File: config.mk
export PLATFORM = asap7
export DESIGN_NAME = alu_seg_display
export DESIGN_NICKNAME = d
export VERILOG_FILES = /design/src/rtl/alu_seg_display.sv
export SDC_FILE = /design/constraint.sdc
export NUM_CORES = 1
export LEC_CHECK = 0
export BUFFER_PORTS_ARGS = -buffer_cell BUFx2_ASAP7_75t_R
export CAP_MARGIN = 20
export CORE_MARGIN = 1
export CORE_UTILIZATION = 55
export CORNER = TC
export DETAILED_ROUTE_END_ITERATION = 10
export HOLD_SLACK_MARGIN = 10.0
export PLACE_DENSITY_LB_ADDON = 0.25
export SLEW_MARGIN = 40
export SYNTH_ARGS = -nofsm -noshare
export SYNTH_HDL_FRONTEND = slang
export SYNTH_SLANG_ARGS = --single-unit
File: constraint.sdc
# times in ps, capacitances in fF
create_clock -name clk -period 350 [get_ports clk]
set_input_delay 35 -clock clk [delete_from_list [all_inputs] [get_ports clk]]
set_output_delay 35 -clock clk [all_outputs]
set_load 1 [all_outputs]
File: src/rtl/alu_seg_display.sv
// Display stage for the 8-bit ALU: latches result+carry, converts to BCD, scans a 4-digit 7-seg display.
// Latency: result visible on the display registers 8 clk after the load edge (1 clk in hex mode).
// Backpressure: busy is high during a conversion; load while busy is dropped (no queuing).
//
// Ports:
//   clk, rst          clock, synchronous active-high reset (priority over all inputs)
//   value[7:0], carry ALU result and carry-out, captured when load is seen in IDLE
//   load              capture/convert request
//   hex_sel           (only with ALU_SEG_HEX_MODE_EN) show value as two hex digits instead
//   busy              conversion in progress
//   an[3:0]           active-low one-hot anodes, an[0] = ones digit
//   seg[6:0]          active-low segments g..a, dp active-low (always off)
// Optional feature macro: ALU_SEG_HEX_MODE_EN.
module alu_seg_display #(
    parameter int DIV_BITS = 16
) (
    input  logic       clk,
    input  logic       rst,
    input  logic [7:0] value,
    input  logic       carry,
    input  logic       load,
`ifdef ALU_SEG_HEX_MODE_EN
    input  logic       hex_sel,
`endif
    output logic       busy,
    output logic [3:0] an,
    output logic [6:0] seg,
    output logic       dp
);

    localparam logic [6:0] SEG_BLANK = 7'b1111111;
    localparam logic [6:0] SEG_ONE   = 7'b1111001;

    typedef enum logic {IDLE, CONV} state_t;

    state_t               state_q, state_d;
    logic [7:0]           shift_q, shift_d;
    logic [11:0]          bcd_q, bcd_d;
    logic [2:0]           step_q, step_d;
    logic                 pcarry_q, pcarry_d;
    logic                 hex_q, hex_d;
    logic [3:0]           disp_h_q, disp_h_d;
    logic [3:0]           disp_t_q, disp_t_d;
    logic [3:0]           disp_o_q, disp_o_d;
    logic                 disp_c_q, disp_c_d;
    logic                 disp_hex_q, disp_hex_d;
    logic [DIV_BITS-1:0]  cnt_q, cnt_d;
    logic [3:0]           an_q, an_d;
    logic [6:0]           seg_q, seg_d;

    logic                 hex_sel_w;
    logic [11:0]          bcd_adj;
    logic [19:0]          dd_shift;
    logic [1:0]           sel;

`ifdef ALU_SEG_HEX_MODE_EN
    assign hex_sel_w = hex_sel;
`else
    assign hex_sel_w = 1'b0;
`endif

    function automatic logic [6:0] glyph(input logic [3:0] n);
        case (n)
            4'h0:    glyph = 7'b1000000;
            4'h1:    glyph = 7'b1111001;
            4'h2:    glyph = 7'b0100100;
            4'h3:    glyph = 7'b0110000;
            4'h4:    glyph = 7'b0011001;
            4'h5:    glyph = 7'b0010010;
            4'h6:    glyph = 7'b0000010;
            4'h7:    glyph = 7'b1111000;
            4'h8:    glyph = 7'b0000000;
            4'h9:    glyph = 7'b0010000;
`ifdef ALU_SEG_HEX_MODE_EN
            4'hA:    glyph = 7'b0001000;
            4'hB:    glyph = 7'b0000011;
            4'hC:    glyph = 7'b1000110;
            4'hD:    glyph = 7'b0100001;
            4'hE:    glyph = 7'b0000110;
            4'hF:    glyph = 7'b0001110;
`endif
            default: glyph = 7'b1111111;
        endcase
    endfunction

    // One double-dabble step: add 3 to every BCD nibble >= 5, then shift {bcd,bin} left.
    always_comb begin
        bcd_adj = bcd_q;
        for (int i = 0; i < 3; i++) begin
            if (bcd_q[4*i +: 4] >= 4'd5) begin
                bcd_adj[4*i +: 4] = bcd_q[4*i +: 4] + 4'd3;
            end
        end
        dd_shift = {bcd_adj, shift_q} << 1;
    end

    // Conversion FSM and display registers.
    always_comb begin
        state_d    = state_q;
        shift_d    = shift_q;
        bcd_d      = bcd_q;
        step_d     = step_q;
        pcarry_d   = pcarry_q;
        hex_d      = hex_q;
        disp_h_d   = disp_h_q;
        disp_t_d   = disp_t_q;
        disp_o_d   = disp_o_q;
        disp_c_d   = disp_c_q;
        disp_hex_d = disp_hex_q;

        case (state_q)
            IDLE: begin
                if (load) begin
                    shift_d  = value;
                    pcarry_d = carry;
                    hex_d    = hex_sel_w;
                    bcd_d    = '0;
                    step_d   = '0;
                    state_d  = CONV;
                end
            end
            CONV: begin
                if (hex_q) begin
                    // Hex mode bypasses the converter: raw nibbles go straight out.
                    disp_h_d   = 4'd0;
                    disp_t_d   = shift_q[7:4];
                    disp_o_d   = shift_q[3:0];
                    disp_c_d   = pcarry_q;
                    disp_hex_d = 1'b1;
                    state_d    = IDLE;
                end else begin
                    bcd_d   = dd_shift[19:8];
                    shift_d = dd_shift[7:0];
                    step_d  = step_q + 3'd1;
                    if (step_q == 3'd7) begin
                        // Commit the post-step value so it is visible on this same edge.
                        disp_h_d   = dd_shift[19:16];
                        disp_t_d   = dd_shift[15:12];
                        disp_o_d   = dd_shift[11:8];
                        disp_c_d   = pcarry_q;
                        disp_hex_d = 1'b0;
                        state_d    = IDLE;
                    end
                end
            end
            default: state_d = IDLE;
        endcase
    end

    // Scan: an and seg both come from the next counter value and next display
    // contents, so the registered outputs always agree with each other.
    always_comb begin
        cnt_d = cnt_q + DIV_BITS'(1);
        sel   = cnt_d[DIV_BITS-1 -: 2];
        an_d  = ~(4'b0001 << sel);
        seg_d = SEG_BLANK;
        case (sel)
            2'd0: seg_d = glyph(disp_o_d);
            2'd1: seg_d = (!disp_hex_d && disp_h_d == 4'd0 && disp_t_d == 4'd0)
                          ? SEG_BLANK : glyph(disp_t_d);
            2'd2: seg_d = (disp_h_d == 4'd0) ? SEG_BLANK : glyph(disp_h_d);
            2'd3: seg_d = disp_c_d ? SEG_ONE : SEG_BLANK;
            default: seg_d = SEG_BLANK;
        endcase
    end

    always_ff @(posedge clk) begin
        if (rst) begin
            state_q    <= IDLE;
            shift_q    <= '0;
            bcd_q      <= '0;
            step_q     <= '0;
            pcarry_q   <= 1'b0;
            hex_q      <= 1'b0;
            disp_h_q   <= '0;
            disp_t_q   <= '0;
            disp_o_q   <= '0;
            disp_c_q   <= 1'b0;
            disp_hex_q <= 1'b0;
            cnt_q      <= '0;
            an_q       <= 4'b1110;
            seg_q      <= 7'b1000000;
        end else begin
            state_q    <= state_d;
            shift_q    <= shift_d;
            bcd_q      <= bcd_d;
            step_q     <= step_d;
            pcarry_q   <= pcarry_d;
            hex_q      <= hex_d;
            disp_h_q   <= disp_h_d;
            disp_t_q   <= disp_t_d;
            disp_o_q   <= disp_o_d;
            disp_c_q   <= disp_c_d;
            disp_hex_q <= disp_hex_d;
            cnt_q      <= cnt_d;
            an_q       <= an_d;
            seg_q      <= seg_d;
        end
    end

    assign busy = (state_q == CONV);
    assign an   = an_q;
    assign seg  = seg_q;
    assign dp   = 1'b1;

endmodule

After elaboration in Yosys (flattened, before gate mapping)
Memory sizes are Yosys's and may differ from the RTL's. Cells that the tools add are included.

Word-level logic and storage cells: 65. Memory bits (read-only): 336. Bits of input ports: 12. Bits in registers: 66. Memories kept: 3.

Bitwise logic cells: 2. Shift-type cells: 1. Add/subtract/negate cells: 5. Reductions and logical operators: 7. Multiplexer cells: 26. Magnitude comparators: 3. Eq/ne operators: 5.

Memory list: (name not given) (depth 16, width 7, rd ports 1, clocked after Yosys merged registers in 0, write ports 0, line 63) `case (n)`; (name not given) (depth 16, width 7, rd ports 1, clocked after Yosys merged registers in 0, write ports 0, line 63); (name not given) (depth 16, width 7, rd ports 1, clocked after Yosys merged registers in 0, write ports 0, line 63).

Operator list (number): two-way mux 4 bit (8); one-hot mux 7 bit (4 select lines) (1); one-hot mux 12 bit (2 select lines) (1); adder 16 x 1 -> 16 bit (second input constant) (1); one-hot mux 8 bit (2 select lines) (1); two-way mux 7 bit (2); >= comparator 4 x 3 -> 1 bit (second input constant) (3); two-way mux 12 bit (1); two-way mux 3 bit (3); adder 4 x 2 -> 4 bit (second input constant) (2); logical NOT 4 bit (2); two-way mux 8 bit (1); two-way mux 1 bit (6); one-hot mux 3 bit (2 select lines) (1); == test 2 bit (second input constant) (2); NOT 4 bit (1); left shift 1 x 2 -> 4 bit (first input constant) (1); adder 3 x 1 -> 3 bit (second input constant) (1); adder 3 x 2 -> 3 bit (second input constant) (1); == test 3 bit (second input constant) (1); == test 2 x 1 -> 1 bit (second input constant) (1); logical AND 1 bit (2); logical NOT 2 bit (1); != test 2 bit (second input constant) (1); other kinds (4) (4).

Logic depth before layout (Yosys ltp)
Gate-level depths: netlist of the first run.

Depth after elaboration: 9. Mapped depth: 11. Mapped depth without buffers: 7.

Least setup slack after synthesis of the first run
Ideal clock, no wire load.

Path kind: register to register. Start: reg cnt_q[0]. End: reg seg_q[3] (netlist: seg[3]). Setup time: 20.6 ps. Arrival: 353.4 ps. Cell stages (with the launch flop): 8. Clock period less this slack: 374.0 ps. Setup slack: -24.0 ps. Path through: DFFHQNx1 > OR5x1 > OR5x1 > OR3x1 > XOR2x2 > AOI211x1 > NAND2x1 > AND4x1.

Word-level cells in the longest chain between the ends: 3. Elaborated cells between the ends (all ways): 6. Classes of those cells: add/sub (1); eq/ne (3); mux (1); reduce/logical (1).

Ends and longest elaborated chain: start, declared (line 47) `logic [DIV_BITS-1:0] cnt_q, cnt_d;`; start signal, assigned (line 195) `cnt_q <= cnt_d;`; adder 16 x 1 -> 16 bit (*) (line 153) `cnt_d = cnt_q + DIV_BITS'(1);`; == test 2 bit (tied with other cells) (line 157) `case (sel)`; one-hot mux 7 bit (4 select lines) (*) (line 157); end signal, assigned (line 197) `seg_q <= seg_d;`; end, declared (line 49) `logic [6:0] seg_q, seg_d;`.

Mark *: on every way between the ends. The rest lies on a longest branch, timed or not. A chain may end at the register's enable or synchronous reset.

Final worst setup path of the first run
Start: reg cnt_q[4]. End: reg seg_q[4] (netlist: seg[4]).

The elaborated chain is that of the path after synthesis.

==> results of run 1 <==
-- repair_timing --
action                                 4_1_cts  5_1_grt
endpoints found under the hold margin        7        3
resized for setup                            2        0
setup endpoints to repair                    7        8
setup buffers                                2        5
pin swaps                                    4        3
hold buffers                                 7        3
-- routing by layer --
layer | track usage | vias up | share of wire
M1 | - | 1568 | -
M2 | 0.185 | 2042 | 0.40
M3 | 0.171 | 139 | 0.51
M4 | 0.0313 | 18 | 0.069
M5 | 0.0188 | 0 | 0.017
M6 | 0 | 0 | 0
M7 | 0 | - | 0
-- registers in the layout (all words and copies together) (netlist names), 3 cells and up --
name      cells
cnt_q        16
bcd_q        12
shift_q       8
seg           7
an            4
disp_h_q      4
disp_o_q      4
disp_t_q      4
step_q        3
-- cell type report --
type / instances / share of cell area
multi-input cells: 297 / 0.512
flip-flops and latches: 66 / 0.309
repair buffers: 77 / 0.106
well taps: 72 / 0.0337
clock buffers: 15 / 0.0211
inverters: 23 / 0.0162
clock inverters: 1 / 0.00117
tie cells: 1 / 0.000703
-- metrics by stage --
stage | setup TNS (ps) | hold WS (ps) | cells
2_1_floorplan | -68.7 | 54.4 | 420
3_3_place_gp | -57.0 | 57.1 | 519
3_5_place_dp | -84.4 | 57.8 | 519
4_1_cts | -137 | 10.2 | 544
5_1_grt | -147 | 13.2 | 552
6_report | -78.7 | 21.1 | 552
-- placed cells by master, fill, tap and decap left out, drive strengths merged, types with 11 or more instances in the layout --
cell type  netlist  routed
INV             23      24
NOR2            22      22
OR2             16      16
BUF             33      92
AOI21           16      16
AND3            22      22
AOI211          11      11
AND2            30      30
DFFHQN          66      66
OAI21           12      12
OA211           15      15
AO21            30      30
NAND2           34      34
OR3             24      24
OA21            15      15
-- Yosys cell counts --
cell type | instances | area, µm²
AO21x1 | 30 | 2.62
NOR2x1 | 22 | 1.92
OA221x2 | 1 | 0.233
AND3x1 | 22 | 1.92
NOR3x1 | 2 | 0.321
TIEHIx1 | 1 | 0.0437
XOR2x2 | 6 | 0.962
OA22x2 | 1 | 0.146
AOI211x1 | 11 | 1.92
OR3x1 | 24 | 2.10
AND5x1 | 1 | 0.117
AO221x1 | 1 | 0.146
AOI21x1 | 16 | 1.87
AO32x1 | 3 | 0.350
DFFHQNx1 | 66 | 19.2
OR4x1 | 4 | 0.408
OAI21x1 | 12 | 1.40
OR2x2 | 16 | 1.40
AO31x2 | 6 | 1.40
XNOR2x2 | 6 | 0.962
BUFx2 | 33 | 2.41
AND2x2 | 30 | 2.62
OA21x2 | 15 | 1.53
INVx1 | 23 | 1.01
AND4x1 | 6 | 0.612
OA31x2 | 2 | 0.437
AOI221x1 | 2 | 0.408
OR5x1 | 3 | 0.350
NAND3x1 | 3 | 0.481
AO22x1 | 1 | 0.131
NAND2x1 | 34 | 2.97
OA211x2 | 15 | 1.75
OAI22x1 | 2 | 0.292
-- kinds of logic after synthesis --
logic type / count (synthesis)
XOR/XNOR: 12
other: 1
flip-flops: 66
AO/OA/AOI/OAI: 118
AND/OR/NAND/NOR: 167
buffers and inverters: 56
-- worst reg2reg max path, delay by kind of cell, from the launching register on --
kind	cells	stage delay [ps]
xor gates and xnor gates	1	37
AOI/OAI and AO/OA	3	64
and+or+nand+nor	3	165
buffers and inverters	1	23
DFF	1	59
-- path summary, 6_finish.rpt --
check | start | end | slack [ps] | cells after the start
worst min register to register | shift_q[3] | shift_q[4] | 53 | 1
worst max register to register | cnt_q[4] | seg[4] | -15 | 8
worst max-delay path | cnt_q[4] | seg[4] | -15 | 8
worst min-delay path | value[0] | shift_q[0] | 21 | 4
-- power by group through the flow --
| stage | Combinational [W] | Clock (W) | Sequential (W) |
|---|---|---|---|
| after global routing | 0.0000333 | 0.000144 | 0.000229 |
| after global placement | 0.0000293 | 0 | 0.000239 |
| final | 0.0000315 | 0.000134 | 0.000229 |
| after CTS | 0.0000309 | 0.000135 | 0.000229 |
| after floorplan | 0.0000232 | 0 | 0.000239 |
| after detailed placement | 0.0000295 | 0 | 0.000239 |
==> results.py, run 1 <==
metrics = {
    "outcome": {
        "run_status": "complete, but fails checks",
        "violations": "negative setup slack",
    },
    "sta": {
        "finalClockSkew_ps": 5.48,
        "tightest_slew_ps": 124,
        "setup_viol": 7,
        "maxSlewViolCount": 0,
        "slew_headroom": 0.611,
        "rsz0062_at_grt": "true",
        "finalCritPeriodShare": 1.04,
        "min_period_ps": 365,
        "clock.fmax_mhz": 2740,
        "hold_viol_final": 0,
        "setup_ws_ps": -14.5,
    },
    "cts": {
        "cts_made_buffers": 9,
        "cts.htree.levels": 3,
        "cts_tree": "done",
        "clk_latency_ps": 63,
        "cts_root_buf": "BUFx2",
        "clk_path_buf_depth": 2,
        "path_clk_slew_ps": 32,
        "cts_sinks": 66,
    },
    "power": {
        "pwr-share-clk": 0.339,
        "p_comb_frac": 0.080,
        "power_density_nw_per_um2": 6340,
        "swShare": 0.245,
        "vdd_drop_max_v": 0.00254,
        "p_total_w": 0.000395,
        "internal_power_w": 0.000298,
        "switching_power_w": 0.0000967,
        "power_leakage_nw": 64.2,
        "seq_power_share": 0.581,
    },
    "floorplanning": {
        "die_w_um": 12.0,
        "num_rows": 36,
        "start_util": 0.567,
        "fp.coreArea_um2": 96.1,
        "chipHeight_um": 12.0,
        "ios": 25,
        "die-area_um2": 143,
    },
    "yosys": {
        "synth_xor_area_frac": 0.0353,
        "synth_comb_area_leader": "simple AND/OR/NAND/NOR gates",
        "synth.distinct_cells": 33,
        "synth_compound_area_frac": 0.269,
        "synth_cells": 420,
        "synth-simple-area-share": 0.280,
        "syn_area_um2": 54.5,
        "synth_fa_ha_area_frac": 0,
        "synth_seq_cells": 66,
        "syn-num-nets": 432,
        "ys_warn_count": 1,
        "syn_area_per_cell_um2": 0.130,
        "yosysSeqAreaShare": 0.353,
    },
    "routing": {
        "wl_m3_um": 472,
        "via_count": 3767,
        "drcViolationCount": 0,
        "avgRoutedWirePerCell_um": 1.67,
        "wl_m2_um": 370,
        "drt_iter0_drc": 125,
        "antenna_left": 0,
        "wl_m4_um": 64,
        "vias_per_cell": 6.82,
        "wl_um": 923,
        "first_pass_iters": 4,
    },
    "setup_path": {
        "worstPathCellList": "OR5x1 > OR5x1 > OR3x1 > XNOR2x2 > BUFx6f > OA21x2 > AO32x1 > AOI221x1",
        "crit_fanout": 6,
        "crit_required_ps": 395,
        "cpMostUsedCell": "OR5x1",
        "max_stage_delay_ps": 65,
        "cp-end-kind": "flop",
        "crit_slowest_cell": "OR5x1",
        "crit_family": "simple AND/OR/NAND/NOR gates",
        "crit_arrival_ps": 410,
        "critPathKind": "flop to flop",
        "startpoint_type": "flop",
        "path_buf_inv": 1,
    },
    "job": {
        "drv_cap": 0,
    },
    "layout": {
        "syn_to_final_growth_pct": 14.2,
        "seq_area_um2": 19.2,
        "drive_above_1_share": 0.398,
        "n_antenna_cell": 0,
        "fin_nets": 487,
        "multi_input_area_um2": 31.9,
        "final_core_util": 0.648,
        "nFillCells": 524,
        "final_cell_area_um2": 62.2,
    },
    "global_routing": {
        "grt_pass1_wl_mm": 1.54,
        "grtUsageTotal": 0.0835,
        "grt_max_degree": 34,
        "grt_pass1_vias": 3487,
        "grt_overflow": 0,
    },
    "placement": {
        "dpl_cell_area_um2": 59.4,
        "dp_hpwl_um": 673,
        "io_buffers": 23,
        "place_worst_setup_slack_ps": -19.8,
        "globalplace.congestion": 0.565,
    },
    "worst_hold_path": {
        "min_path_type": "input port to flop",
    },
}
Note: power is estimated with default switching activity, not from simulation.
==> run 2: changes to the inputs <==
--- a/config.mk
+++ b/config.mk
@@ -7,7 +7,7 @@
 export LEC_CHECK = 0
 export BUFFER_PORTS_ARGS = -buffer_cell BUFx2_ASAP7_75t_R
 export CAP_MARGIN = 20
-export CORE_MARGIN = 1
+export CORE_MARGIN = 0.5
 export CORE_UTILIZATION = 55
 export CORNER = TC
 export DETAILED_ROUTE_END_ITERATION = 10
==> run 2 against run 1 <==
  * The flow now finishes without violations
  * Clock-buffer cell count is 2 lower
  * Critical path depth stayed put
  * Maximum frequency is 4.4% higher
  * Power is 20% higher
  * Non-clock buffer count is 5 lower
  * Flip-flop and latch count stayed put
  * Utilization is 0.65 points higher
  * Via count is 1.3% lower
==> results.py, run 2 (synthesized netlist as in run 1, its figures left out) <==
metrics = {
    "outcome": {
        "run_status": "finished, final reports clean",
    },
    "sta": {
        "hold_viol_final": 0,
        "min_period_ps": 349,
        "rsz0062_at_grt": "true",
        "setup_viol": 0,
        "finalCritPeriodShare": 0.998,
        "maxSlewViolCount": 0,
        "slew_headroom": 0.597,
        "setup_ws_ps": 0.732,
        "finalClockSkew_ps": 6.33,
        "tightest_slew_ps": 129,
        "clock.fmax_mhz": 2860,
    },
    "power": {
        "internal_power_w": 0.000365,
        "pwr-share-clk": 0.450,
        "switching_power_w": 0.000107,
        "seq_power_share": 0.485,
        "vdd_drop_max_v": 0.00387,
        "power_leakage_nw": 65.5,
        "swShare": 0.226,
        "p_comb_frac": 0.064,
        "power_density_nw_per_um2": 7510,
    },
    "global_routing": {
        "grt_max_degree": 34,
        "grt_pass1_wl_mm": 1.52,
        "grt_pass1_vias": 3501,
        "grt_overflow": 0,
        "grtUsageTotal": 0.0964,
    },
    "routing": {
        "drt_iter0_drc": 76,
        "antenna_left": 0,
        "wl_um": 894,
        "wl_m4_um": 50,
        "drcViolationCount": 0,
        "wl_m2_um": 360,
        "vias_per_cell": 6.80,
        "wl_m3_um": 464,
        "via_count": 3719,
        "avgRoutedWirePerCell_um": 1.63,
        "first_pass_iters": 2,
    },
    "setup_path": {
        "startpoint_type": "flop",
        "crit_arrival_ps": 399,
        "crit_fanout": 5,
        "cp-end-kind": "flop",
        "critPathKind": "flop to flop",
        "crit_required_ps": 400,
    },
    "layout": {
        "n_antenna_cell": 0,
        "drive_above_1_share": 0.396,
        "reg.largest.list": "cnt_q (16), bcd_q (12), shift_q (8)",
        "top_register": "cnt_q",
        "fin_nets": 482,
        "final_core_util": 0.654,
        "syn_to_final_growth_pct": 15.3,
        "largest_reg_flops": 16,
        "final_cell_mix": "DFFHQNx1 (66), BUFx2 (42), NAND2x1 (34)",
        "multi_input_area_um2": 31.9,
        "fin_cells": 547,
        "layout_commonest_cell": "DFFHQNx1",
        "nFillCells": 502,
        "seq_area_um2": 19.2,
    },
    "cts": {
        "cts_sinks": 66,
        "cts_tree": "done",
        "cts_root_buf": "BUFx2",
        "cts_made_buffers": 9,
        "clk_path_buf_depth": 2,
        "clk_latency_ps": 66,
        "cts.htree.levels": 3,
        "path_clk_slew_ps": 38,
    },
    "worst_hold_path": {
        "min_path_type": "input port to flop",
    },
    "floorplanning": {
        "die-area_um2": 120,
        "num_rows": 36,
        "chipHeight_um": 11.0,
        "ios": 25,
        "fp.coreArea_um2": 96.1,
        "die_w_um": 11.0,
        "start_util": 0.567,
    },
    "placement": {
        "place_worst_setup_slack_ps": -15.2,
        "post-place-cells": 515,
        "io_buffers": 23,
        "globalplace.congestion": 0.546,
        "dp_hpwl_um": 636,
    },
    "job": {
        "drv_cap": 0,
    },
}
[run 2: metrics by stage]
stage                     total power, W  setup TNS [ps]  hold slack, ps  instance area, µm²
after floorplan                 0.000262           -68.7            54.4                54.5
after global placement          0.000267           -28.4            56.0                59.0
after detailed placement        0.000267           -48.0            57.4                59.0
after CTS                       0.000473           -3.72            10.2                62.3
after global routing            0.000482           -43.7            10.9                62.8
final                           0.000472               0            15.7                62.8
[run 2: final timing paths]
check,startpoint,to,slack (ps),cells after the start
worst min register to register,shift_q[5],shift_q[6],53,1
worst max register to register,cnt_q[3],seg[2],0.7,8
worst max-delay path,cnt_q[3],seg[2],0.7,8
worst min-delay path,value[0],shift_q[0],16,4
[run 2: metal layers]
metal | part of all wire | GRT usage | up-vias
M1 | - | - | 1558
M2 | 0.40 | 0.209 | 2022
M3 | 0.52 | 0.199 | 120
M4 | 0.056 | 0.0247 | 19
M5 | 0.020 | 0.0358 | 0
M6 | 0 | 0 | 0
M7 | 0 | 0 | -
[run 2: timing repair]
item                                    in CTS  in global routing
setup buffers                                2                  4
resized for setup                            2                  2
endpoints found under the setup margin       9                  7
hold buffers                                 9                  1
pin swaps                                    1                  8
endpoints found under the hold margin        9                  1
[run 2: area by class of cell]
cell class,count,area share
multi-input cells,297,0.507
well taps,72,0.0334
clock buffers,13,0.0346
tie cells,1,0.000696
inverters,23,0.0162
clock inverters,3,0.00348
flip-flops and latches,66,0.306
repair buffers,72,0.0981
[run 2: worst max-delay path: stages, from the launching register on]
cell and delay [ps]:
DFFHQNx1 60, OR5x1 54, OR5x1 59, OR3x1 38, XOR2x2 38, BUFx6f 22, AO221x1 30, OA21x2 18
AOI211x1 14
[run 2: power groups by stage]
stage / clock network (W) / logic [W] / registers [W]
floorplan: 0 / 0.0000232 / 0.000239
global placement: 0 / 0.0000280 / 0.000239
detailed placement: 0 / 0.0000282 / 0.000239
CTS: 0.000214 / 0.0000303 / 0.000229
global route: 0.000221 / 0.0000321 / 0.000229
finish: 0.000213 / 0.0000305 / 0.000229
==> run 3: changes to the inputs <==
--- a/config.mk
+++ b/config.mk
@@ -5,7 +5,7 @@
 export SDC_FILE = /design/constraint.sdc
 export NUM_CORES = 1
 export LEC_CHECK = 0
-export BUFFER_PORTS_ARGS = -buffer_cell BUFx2_ASAP7_75t_R
+export BUFFER_PORTS_ARGS = -buffer_cell BUFx4_ASAP7_75t_R
 export CAP_MARGIN = 20
 export CORE_MARGIN = 0.5
 export CORE_UTILIZATION = 55
==> run 3 against run 2 <==
  * Clock skew decreased by 0.50 ps
  * Setup slack improved by 1.6 ps
  * Via count is 1.8% higher
  * Sequential power hardly changed
  * Combinational power about the same
  * Sequential share of layout area is 0.15 points higher
  * Largest cell class unchanged
  * Largest power group unchanged
  * Highest routed layer unchanged
==> results.py, run 3 (synthesized netlist as in run 1, its figures left out) <==
metrics = {
    "layout": {
        "syn_to_final_growth_pct": 14.7,
        "final_cell_area_um2": 62.5,
        "top_register": "cnt_q",
        "nFillCells": 498,
        "n_antenna_cell": 0,
        "final_cell_mix": "DFFHQNx1 (66), BUFx3 (43), NAND2x1 (34)",
        "reg.largest.list": "cnt_q (16), bcd_q (12), shift_q (8)",
        "final_core_util": 0.651,
        "largest_reg_flops": 16,
        "layout_commonest_cell": "DFFHQNx1",
        "fin_nets": 482,
        "drive_above_1_share": 0.390,
    },
    "job": {
        "drv_cap": 0,
    },
    "cts": {
        "path_clk_slew_ps": 34,
        "cts.htree.levels": 3,
        "clk_latency_ps": 65,
        "cts_made_buffers": 9,
        "clk_path_buf_depth": 2,
        "cts_root_buf": "BUFx2",
        "cts_tree": "done",
        "cts_sinks": 66,
    },
    "power": {
        "switching_power_w": 0.0000973,
        "p_comb_frac": 0.076,
        "seq_power_share": 0.562,
        "pwr-share-clk": 0.362,
        "power_density_nw_per_um2": 6520,
        "power_leakage_nw": 65.6,
        "p_total_w": 0.000408,
        "vdd_drop_max_v": 0.00268,
        "internal_power_w": 0.000310,
        "swShare": 0.239,
    },
    "routing": {
        "drcViolationCount": 0,
        "avgRoutedWirePerCell_um": 1.62,
        "drt_iter0_drc": 65,
        "vias_per_cell": 6.94,
        "first_pass_iters": 3,
        "wl_um": 886,
        "antenna_left": 0,
        "via_count": 3787,
    },
    "setup_path": {
        "cp-end-kind": "flop",
        "max_stage_delay_ps": 59,
        "crit_fanout": 4,
        "crit_slowest_cell": "DFFHQNx1",
        "reg2reg_from": "cnt_q[0]",
        "critPathKind": "flop to flop",
        "ff2ff_setup_slack_ps": 2,
        "crit_required_ps": 399,
        "startpoint_type": "flop",
        "cpMostUsedCell": "OR5x1",
        "worstPathCellList": "OR5x1 > OR5x1 > OR3x1 > BUFx3 > XOR2x1 > AO221x1 > OA21x2 > AOI211x1",
        "path_buf_inv": 1,
        "crit-reg2reg-capture": "seg[2]",
        "ff2ff_path_depth": 8,
        "crit_arrival_ps": 396,
        "crit_family": "simple AND/OR/NAND/NOR gates",
    },
    "placement": {
        "dpl_cell_area_um2": 60.1,
        "io_buffers": 23,
        "dp_hpwl_um": 631,
        "globalplace.congestion": 0.560,
    },
    "sta": {
        "hold_slack_ps": 16.2,
        "finalClockSkew_ps": 5.83,
        "hold_viol_final": 0,
        "clock.fmax_mhz": 2880,
        "tightest_slew_ps": 161,
        "maxSlewViolCount": 0,
        "slew_headroom": 0.498,
        "rsz0062_at_grt": "true",
        "min_period_ps": 348,
        "finalCritPeriodShare": 0.993,
        "setup_viol": 0,
    },
    "floorplanning": {
        "ios": 25,
        "num_rows": 36,
        "chipHeight_um": 11.0,
        "fp.coreArea_um2": 96.1,
        "start_util": 0.567,
        "die_w_um": 11.0,
        "die-area_um2": 120,
    },
    "global_routing": {
        "grt_pass1_vias": 3439,
        "grt_pass1_wl_mm": 1.50,
        "grt_max_degree": 35,
        "grt_overflow": 0,
        "grtUsageTotal": 0.0953,
    },
    "worst_hold_path": {
        "holdPathEnd": "shift_q[5]",
        "min_path_type": "input port to flop",
        "min_from": "value[5]",
        "min_path_cells": 4,
    },
    "outcome": {
        "run_status": "finished, final reports clean",
    },
}
-- run 3: cell types whose count changed in the layout (fill, tap and decap cells not counted), moves of 3 or more --
cell | before | now
INVx3 | 3 | 0
BUFx6f | 6 | 2
BUFx4f | 0 | 4
BUFx24 | 3 | 0
BUFx3 | 33 | 43
BUFx4 | 0 | 23
BUFx2 | 42 | 12
-- run 3: metrics by stage --
stage	setup TNS [ps]	worst slack (ps)	std cells
after CTS	0	1.24	543
after global placement	0	0.423	521
after global routing	-24.8	-6.63	546
after detailed placement	-5.62	-5.62	521
after floorplan	-68.7	-23.7	420
final	0	2.32	546
-- run 3: power groups by stage --
stage	sequential, W	combinational, W	clock (W)
floorplan	0.000239	0.0000232	0
global placement	0.000239	0.0000297	0
detailed placement	0.000239	0.0000298	0
CTS	0.000229	0.0000306	0.000149
global route	0.000229	0.0000323	0.000156
finish	0.000229	0.0000308	0.000148
-- run 3: worst max-delay path by stage --
stage | slack, ps | to | from | depth (start not counted)
floorplan | -24 | seg[3] | cnt_q[0] | 7
global placement | 0.4 | seg[3] | cnt_q[8] | 7
global route | -7 | seg[5] | cnt_q[0] | 8
CTS | 1 | seg[2] | cnt_q[0] | 8
finish | 2 | seg[2] | cnt_q[0] | 8
detailed placement | -6 | seg[3] | cnt_q[8] | 7
-- run 3: timing repair --
item                                    in CTS  in global routing
pin swaps                                    4                  7
endpoints found under the setup margin       5                  7
gates resized for setup                      0                  1
hold buffers                                 2                  1
setup buffers                                4                  2
cloned                                       1                  0
endpoints found under the hold margin        2                  1
-- run 3: cell type report --
cell class	instances	area, µm²	area share
Multi-Input combinational cell	298	32.0	0.512
Sequential cell	66	19.2	0.308
Timing Repair Buffer	71	6.62	0.106
Tap cell	72	2.10	0.0336
Clock buffer	15	1.53	0.0245
Inverter	23	1.01	0.0161
Tie cell	1	0.0437	0.000699
-- run 3: routing by layer --
metal / track usage / up-vias / wire, µm
M7: 0 / - / 0
M4: 0.0310 / 17 / 65
M6: 0 / 0 / 0
M5: 0.0262 / 0 / 14
M3: 0.190 / 171 / 445
M1: - / 1556 / -
M2: 0.217 / 2043 / 360
-- run 3: worst reg2reg max path, stage delays in order, from the launching register on --
cell	delay (ps)
DFFHQNx1	59
OR5x1	54
OR5x1	57
OR3x1	42
BUFx3	24
XOR2x1	29
AO221x1	36
OA21x2	19
AOI211x1	14
